--- src/rtl/uart_rx_if.sv ---
// uart_rx_if: serial line plus received-word handshake of the UART receiver
interface uart_rx_if;
    logic        rx;
    logic [15:0] data;
    logic        data_valid;
    logic        frame_error;
    logic        busy;
    modport master (output rx, input data, data_valid, frame_error, busy);
    modport slave (input rx, output data, data_valid, frame_error, busy);
endinterface

--- src/rtl/uart_rx.sv ---
// uart_rx: oversampling 8N1 receiver that assembles two bytes into one 16-bit word
module uart_rx #(
    parameter int OVS      = 16,
    parameter int GAP_BITS = 4
) (
    input logic clk,
    input logic rst,
    uart_rx_if.slave u
);
    localparam int TW = $clog2(OVS);
    localparam int GW = $clog2(GAP_BITS * OVS);
    localparam logic [TW-1:0] HALF  = TW'(OVS / 2 - 1);
    localparam logic [TW-1:0] FULL  = TW'(OVS - 1);
    localparam logic [GW-1:0] GLAST = GW'(GAP_BITS * OVS - 1);
    typedef enum logic [2:0] {IDLE, START, DATA, STOP, GAP} state_t;
    state_t state, state_n;
    logic rx_m, rx_s;
    logic [1:0] warm;
    logic armed;
    logic [TW-1:0] tick, tick_n;
    logic [2:0] bit_idx, bit_idx_n;
    logic byte_idx, byte_idx_n;
    logic [GW-1:0] gap_cnt, gap_cnt_n;
    logic [7:0] shift, shift_n, byte0, byte0_n;
    logic [15:0] data_n;
    logic dv_n, fe_n;
    assign u.busy = state != IDLE;
    always_comb begin
        state_n    = state;
        tick_n     = tick;
        bit_idx_n  = bit_idx;
        byte_idx_n = byte_idx;
        gap_cnt_n  = gap_cnt;
        shift_n    = shift;
        byte0_n    = byte0;
        data_n     = u.data;
        dv_n       = 1'b0;
        fe_n       = 1'b0;
        case (state)
            IDLE: if (armed && !rx_s) begin
                state_n    = START;
                tick_n     = '0;
                byte_idx_n = 1'b0;
            end
            START: begin
                tick_n = tick + 1'b1;
                if (tick == HALF) begin
                    tick_n    = '0;
                    bit_idx_n = '0;
                    state_n   = rx_s ? (byte_idx ? GAP : IDLE) : DATA;
                end
            end
            DATA: begin
                tick_n = tick + 1'b1;
                if (tick == FULL) begin
                    tick_n    = '0;
                    shift_n   = {rx_s, shift[7:1]};
                    bit_idx_n = (bit_idx == 3'd7) ? 3'd0 : bit_idx + 1'b1;
                    state_n   = (bit_idx == 3'd7) ? STOP : DATA;
                end
            end
            STOP: begin
                tick_n = tick + 1'b1;
                if (tick == FULL) begin
                    tick_n = '0;
                    if (!rx_s) begin
                        fe_n       = 1'b1;
                        byte_idx_n = 1'b0;
                        state_n    = IDLE;
                    end else if (!byte_idx) begin
                        byte0_n    = shift;
                        byte_idx_n = 1'b1;
                        gap_cnt_n  = '0;
                        state_n    = GAP;
                    end else begin
                        data_n     = {shift, byte0};
                        dv_n       = 1'b1;
                        byte_idx_n = 1'b0;
                        state_n    = IDLE;
                    end
                end
            end
            GAP: if (!rx_s) begin
                state_n = START;
                tick_n  = '0;
            end else if (gap_cnt == GLAST) begin
                fe_n       = 1'b1;
                byte_idx_n = 1'b0;
                gap_cnt_n  = '0;
                state_n    = IDLE;
            end else begin
                gap_cnt_n = gap_cnt + 1'b1;
            end
            default: state_n = IDLE;
        endcase
    end
    // armed blocks a start until the line has been seen high after reset
    always_ff @(posedge clk) begin
        if (rst) begin
            rx_m          <= 1'b1;
            rx_s          <= 1'b1;
            warm          <= '0;
            armed         <= 1'b0;
            state         <= IDLE;
            tick          <= '0;
            bit_idx       <= '0;
            byte_idx      <= 1'b0;
            gap_cnt       <= '0;
            shift         <= '0;
            byte0         <= '0;
            u.data        <= '0;
            u.data_valid  <= 1'b0;
            u.frame_error <= 1'b0;
        end else begin
            rx_m          <= u.rx;
            rx_s          <= rx_m;
            warm          <= {warm[0], 1'b1};
            armed         <= armed | (warm[1] & rx_s);
            state         <= state_n;
            tick          <= tick_n;
            bit_idx       <= bit_idx_n;
            byte_idx      <= byte_idx_n;
            gap_cnt       <= gap_cnt_n;
            shift         <= shift_n;
            byte0         <= byte0_n;
            u.data        <= data_n;
            u.data_valid  <= dv_n;
            u.frame_error <= fe_n;
        end
    end
endmodule
--- src/flat_wrapper.sv ---
// flat-port wrapper written by rule: the top's interface ports become plain ports
module uart_rx_flat 
#(
    parameter int OVS      = 16,
    parameter int GAP_BITS = 4
)
  (clk, rst, u_rx, u_data, u_data_valid, u_frame_error, u_busy);
  uart_rx_if u_i ();
  input logic clk;
  input logic rst;
  input wire logic [$bits(u_i.rx)-1:0] u_rx;
  output wire logic [$bits(u_i.data)-1:0] u_data;
  output wire logic [$bits(u_i.data_valid)-1:0] u_data_valid;
  output wire logic [$bits(u_i.frame_error)-1:0] u_frame_error;
  output wire logic [$bits(u_i.busy)-1:0] u_busy;
  assign u_i.rx = u_rx;
  assign u_data = u_i.data;
  assign u_data_valid = u_i.data_valid;
  assign u_frame_error = u_i.frame_error;
  assign u_busy = u_i.busy;
  uart_rx #(.OVS(OVS), .GAP_BITS(GAP_BITS)) u_core (.clk(clk), .rst(rst), .u(u_i));
endmodule
--- config.mk ---
export PLATFORM = ihp-sg13g2
export DESIGN_NAME = uart_rx_flat
export DESIGN_NICKNAME = d
export VERILOG_FILES = /design/src/rtl/uart_rx_if.sv /design/src/rtl/uart_rx.sv /design/src/flat_wrapper.sv
export SDC_FILE = /design/constraint.sdc
export NUM_CORES = 1
export LEC_CHECK = 0
export BUFFER_PORTS_ARGS = -buffer_cell sg13g2_buf_2
export CORE_MARGIN = 20
export CORE_UTILIZATION = 45
export DETAILED_ROUTE_END_ITERATION = 10
export GPL_TIMING_DRIVEN = 0
export SYNTH_ARGS = -nofsm -noshare
export SYNTH_HDL_FRONTEND = slang
export SYNTH_SLANG_ARGS = --single-unit
--- constraint.sdc ---
create_clock -name clk -period 2.95 [get_ports clk]
set_input_delay 0.295 -clock clk [delete_from_list [all_inputs] [get_ports clk]]
set_output_delay 0.295 -clock clk [all_outputs]
set_load 0.01 [all_outputs]
Word-level counts from Yosys, hierarchy flattened
Cells that the tools add are included.
W data, S select, Z words.
{"block": "totals", "inputBits": 3, "word_cells": 101, "reg_bits": 56}
{"block": "classes", "addsub": 3, "bitwise_logic": 6, "reduce_logical": 18, "n_eq_ne": 18, "muxes": 41}
{"op": "$mux W3", "count": 13}
{"op": "$mux W6", "count": 5}
{"op": "$mux W4", "count": 4}
{"op": "$pmux W4 S4", "count": 1}
{"op": "$pmux W3 S5", "count": 1}
{"op": "$reduce_and A5 Y1", "count": 3}
{"op": "$ne A2 B1 Y1 const B", "count": 7}
{"op": "$mux W1", "count": 13}
{"op": "$pmux W6 S2", "count": 1}
{"op": "$reduce_and A4 Y1", "count": 2}
{"op": "$add A6 B1 Y6 const B", "count": 1}
{"op": "$eq A3 B2 Y1 const B", "count": 2}
{"op": "$eq A3 B3 Y1 const B", "count": 2}
{"op": "$eq A6 B6 Y1 const B", "count": 1}
{"op": "$pmux W3 S2", "count": 1}
{"op": "$reduce_and A3 Y1", "count": 2}
{"op": "$reduce_bool A3 Y1", "count": 2}
{"op": "$add A4 B1 Y4 const B", "count": 1}
{"op": "$eq A4 B3 Y1 const B", "count": 1}
{"op": "$eq A4 B4 Y1 const B", "count": 1}
{"op": "$ne A2 B2 Y1 const B", "count": 2}
{"op": "$not A1 Y1", "count": 4}
{"op": "$reduce_bool A2 Y1", "count": 2}
{"op": "$reduce_bool A4 Y1", "count": 1}
{"op": "other kinds (13)", "count": 13}

Depth between registers and ports, before layout
{"block": "depth", "word_depth": 4, "depth_mapped": 7}

Worst setup path after synthesis
Ideal clock, no wire load.
{"block": "synth_path", "path_kind": "register to register", "start": "reg u_core.tick[0]", "end": "reg, netlist name u_core.u.data[10]", "n_path_buf": 2, "required_ns": 2.823, "path_stages_with_launch": 7, "arrival_time_ns": 1.020, "slack_ns": 1.803, "period_less_slack_ns": 1.147, "cell_sequence": "dfrbpq_1 -> nand4_1 -> buf_4 -> nor4_2 -> buf_8 -> nand2_2 -> a21oi_2"}
{"block": "synth_via", "elab_chain_len": 2}
{"element": "start, declared", "line_no": "uart_rx.sv:20", "rtl": "logic [TW-1:0] tick, tick_n;"}
{"element": "start signal, assigned", "line_no": "uart_rx.sv:120", "rtl": "tick <= tick_n;"}
{"element": "$eq A4 B4 Y1", "line_no": "uart_rx.sv:64", "rtl": "if (tick == FULL) begin"}
{"element": "$reduce_and A4 Y1 (no source line)"}
Every way passes these cells.
A chain may end at the register's enable or synchronous reset.

Final worst setup path
{"block": "layout_path", "start": "reg u_core.tick[0]", "end": "reg, netlist name u_core.u.data[10]"}
{"block": "layout_via", "elab_chain_len": 2}
{"element": "$eq A4 B4 Y1", "line_no": "uart_rx.sv:64"}
{"element": "$reduce_and A4 Y1 (no source line)"}
Every way passes these cells.

==> results.cfg <==
[worst_setup_path]
crit_required_ps = 3060
reg2reg_slack_ps = 1130
worstPathArrival_ps = 1930
worst-path-max-fanout = 8
startpoint = u_core.tick[0]
crit_path_max_incr_delay_ps = 380
r2r-start = u_core.tick[0]
r2r_cells = 8
cpMaxStageDelayCell = nor4_2
setup.worst_path.start_class = flop
r2r-end = u_core.u.data[10]
critical_path.cell_chain = nand4_1 > buf_4 > buf_1 > nor4_2 > buf_8 > buf_1 > nand2_2 > a21oi_2
endpoint_kind = flop
cpMostUsedCell = buf_1
worst-setup-path-type = reg2reg

[min_path]
min_path_cells = 2
hold_end = u_core.rx_m
hold_path.startpoint = u_rx
hold_class = in2reg

[cts]
htree_levels = 3
clkTransAtPathRegs_ps = 50
cts_root_buffer = buf_4
cts_inserted_buffers = 9
cts_tree = built
numClockSinks = 56
cts_resized = 0
cts_hold_buf = 0
clockBufferDepth = 2
postCtsSetupBuffers = 0
clk_latency_ps = 240

[cells_and_area]
nets = 419
layout-drive-gt1-share_pct = 14.5
layout_common_cells = dfrbpq_1, tiehi, nand2_1
diodes = 0
area.growth.synth_to_final_pct = 16.3
fin_util_pct = 55.1

[power]
ir_drop_v = 0.00199
cellPowerDensity_nw_per_um2 = 220
p_leak_uw = 0.326

[timing]
tightestPinTransition_ps = 400
setup_viol = 0
fmax_mhz = 550
finalSetupTns_ps = 0
drv_fanout = 0
slew_viol_final = 0
slew_headroom_pct = 84.1
skew_ps = 6.64
period_share_pct = 61.6
rsz0062_at_grt = false
min_period_ps = 1820
hold_viol = 0

[synthesis]
synthMuxAreaShare_pct = 1.40
ys_top_cells_by_area = dfrbpq_1, nand2_1, a21oi_1
synth_xor_area_share_pct = 0.280
synth_top_area_share_pct = 53.0
synth_cell_types = 33
synth_top_cell_by_area = dfrbpq_1
ys_seq_elements = 56
synth-simple-area-share_pct = 26.0
syn_avg_cell_area_um2 = 16.6
ys_seq_area_share_pct = 53.0
synthCells = 312
yosysWarningCount = 1
synth_compound_area_share_pct = 14.2
synth_comb_area_leader = simple AND/OR/NAND/NOR gates
synth_area_um2 = 5180
yosys_most_used_dff = dfrbpq_1

[floorplanning]
rows = 27
dieArea_um2 = 21700
start_util_pct = 47.4
die_y_um = 147
io_pins = 22
tap-cell-count = 0
core-area_um2 = 10900
die_x_um = 147

[detailed_routing]
drt_iter0_drc = 67
finalWirelength_mm = 8.51
via_count = 2290
routed_via_density = 5.53
drc = 0
drtAntennaViolNets = 0
dr.pass1.iters = 4
avgRoutedWirePerCell_um = 20.6

[global_route]
antenna_found_initial = 0
overflow = 0
grt_max_degree = 9
grt_pass1_vias = 2413
grt_pass1_wl_mm = 14.0
grt_usage_pct = 5.61

[place]
hpwlAfterDp_mm = 6.53
port_buffers = 21
gp_congestion = 0.471

[outcome]
status = completed

[job]
cap_violations = 0
-- per-stage QoR --
step                      std cells  setup WS [ps]  hold slack, ps  cell area [um^2]  total power [uW]
after floorplan                 367           1800             246              5580              1060
after global placement          388           1570             249              5770              1070
after CTS                       414           1110             212              6020              1340
after detailed placement        405           1130             255              5890              1070
after global routing            414            956             205              6020              1370
final                           414           1130             223              6020              1330
-- synthesized netlist by cell type, types with 6 or more instances --
master / number
nand3_1: 11
nand2_1: 55
dfrbpq_1: 56
nand2_2: 10
a21oi_2: 10
and2_1: 6
nor2_1: 7
buf_1: 13
or2_1: 9
nand2b_1: 20
a21oi_1: 40
inv_1: 12
a221oi_1: 6
o21ai_1: 10
-- critical path, delay by kind of cell, from the launching register on --
kind                   cells  cell delay (ps)
buffers and inverters      4              690
and+or+nand+nor            3              660
DFF                        1              260
AOI/OAI and AO/OA          1               70
-- cell families (layout without fill, tap and decap cells) --
family,after synthesis,in the layout
AOI/OAI and AO/OA,70,70
other,1,56
buffers and inverters,32,79
xor gates and xnor gates,1,1
DFF,56,56
and+or+nand+nor,148,148
muxes,4,4
-- how the worst max path moves through the flow --
| stage | endpoint | slack, ps | depth (start not counted) |
|---|---|---|---|
| 4_1_cts | u_core.u.data[10] | 1110 | 8 |
| 3_5_place_dp | u_core.u.data[8] | 1130 | 8 |
| 6_report | u_core.u.data[10] | 1130 | 8 |
| 3_3_place_gp | u_core.u.data[9] | 1570 | 6 |
| 5_1_grt | u_core.u.data[10] | 960 | 8 |
| 2_1_floorplan | u_core.u.data[10] | 1800 | 6 |
-- sequential cells by signal, indices dropped and copies added, names as in the netlist --
register              flops
u_core.armed              1
u_core.bit_idx            3
u_core.byte0              8
u_core.byte_idx           1
u_core.gap_cnt            6
u_core.rx_m               1
u_core.rx_s               1
u_core.shift              8
u_core.state              3
u_core.tick               4
u_core.u.data            16
u_core.u.data_valid       1
u_core.u.frame_error      1
u_core.warm               2
-- power breakdown --
part           internal, uW  total, uW  switching (uW)
clock network           113        271             158
registers              1020       1020            1.25
logic                  7.32       30.2            22.9
total                  1140       1330             183
-- layout make-up --
cell class / instances / area (um^2)
tie cells: 56 / 406
inverters: 12 / 65.3
repair buffers: 38 / 314
fillers: 615 / 4900
clock buffers: 9 / 131
flip-flops and latches: 56 / 2740
multi-input cells: 223 / 2170
plain buffers: 20 / 192
-- layer usage --
| layer | up-vias | global-route usage [%] | wire length (um) |
|---|---|---|---|
| Metal1 | 1259 | - | - |
| Metal2 | 1017 | 13.1 | 4350 |
| Metal3 | 14 | 9.73 | 4120 |
| Metal4 | 0 | 0 | 45 |
| Metal5 | - | 0 | 0 |
Note: power is estimated with default switching activity, not from simulation.
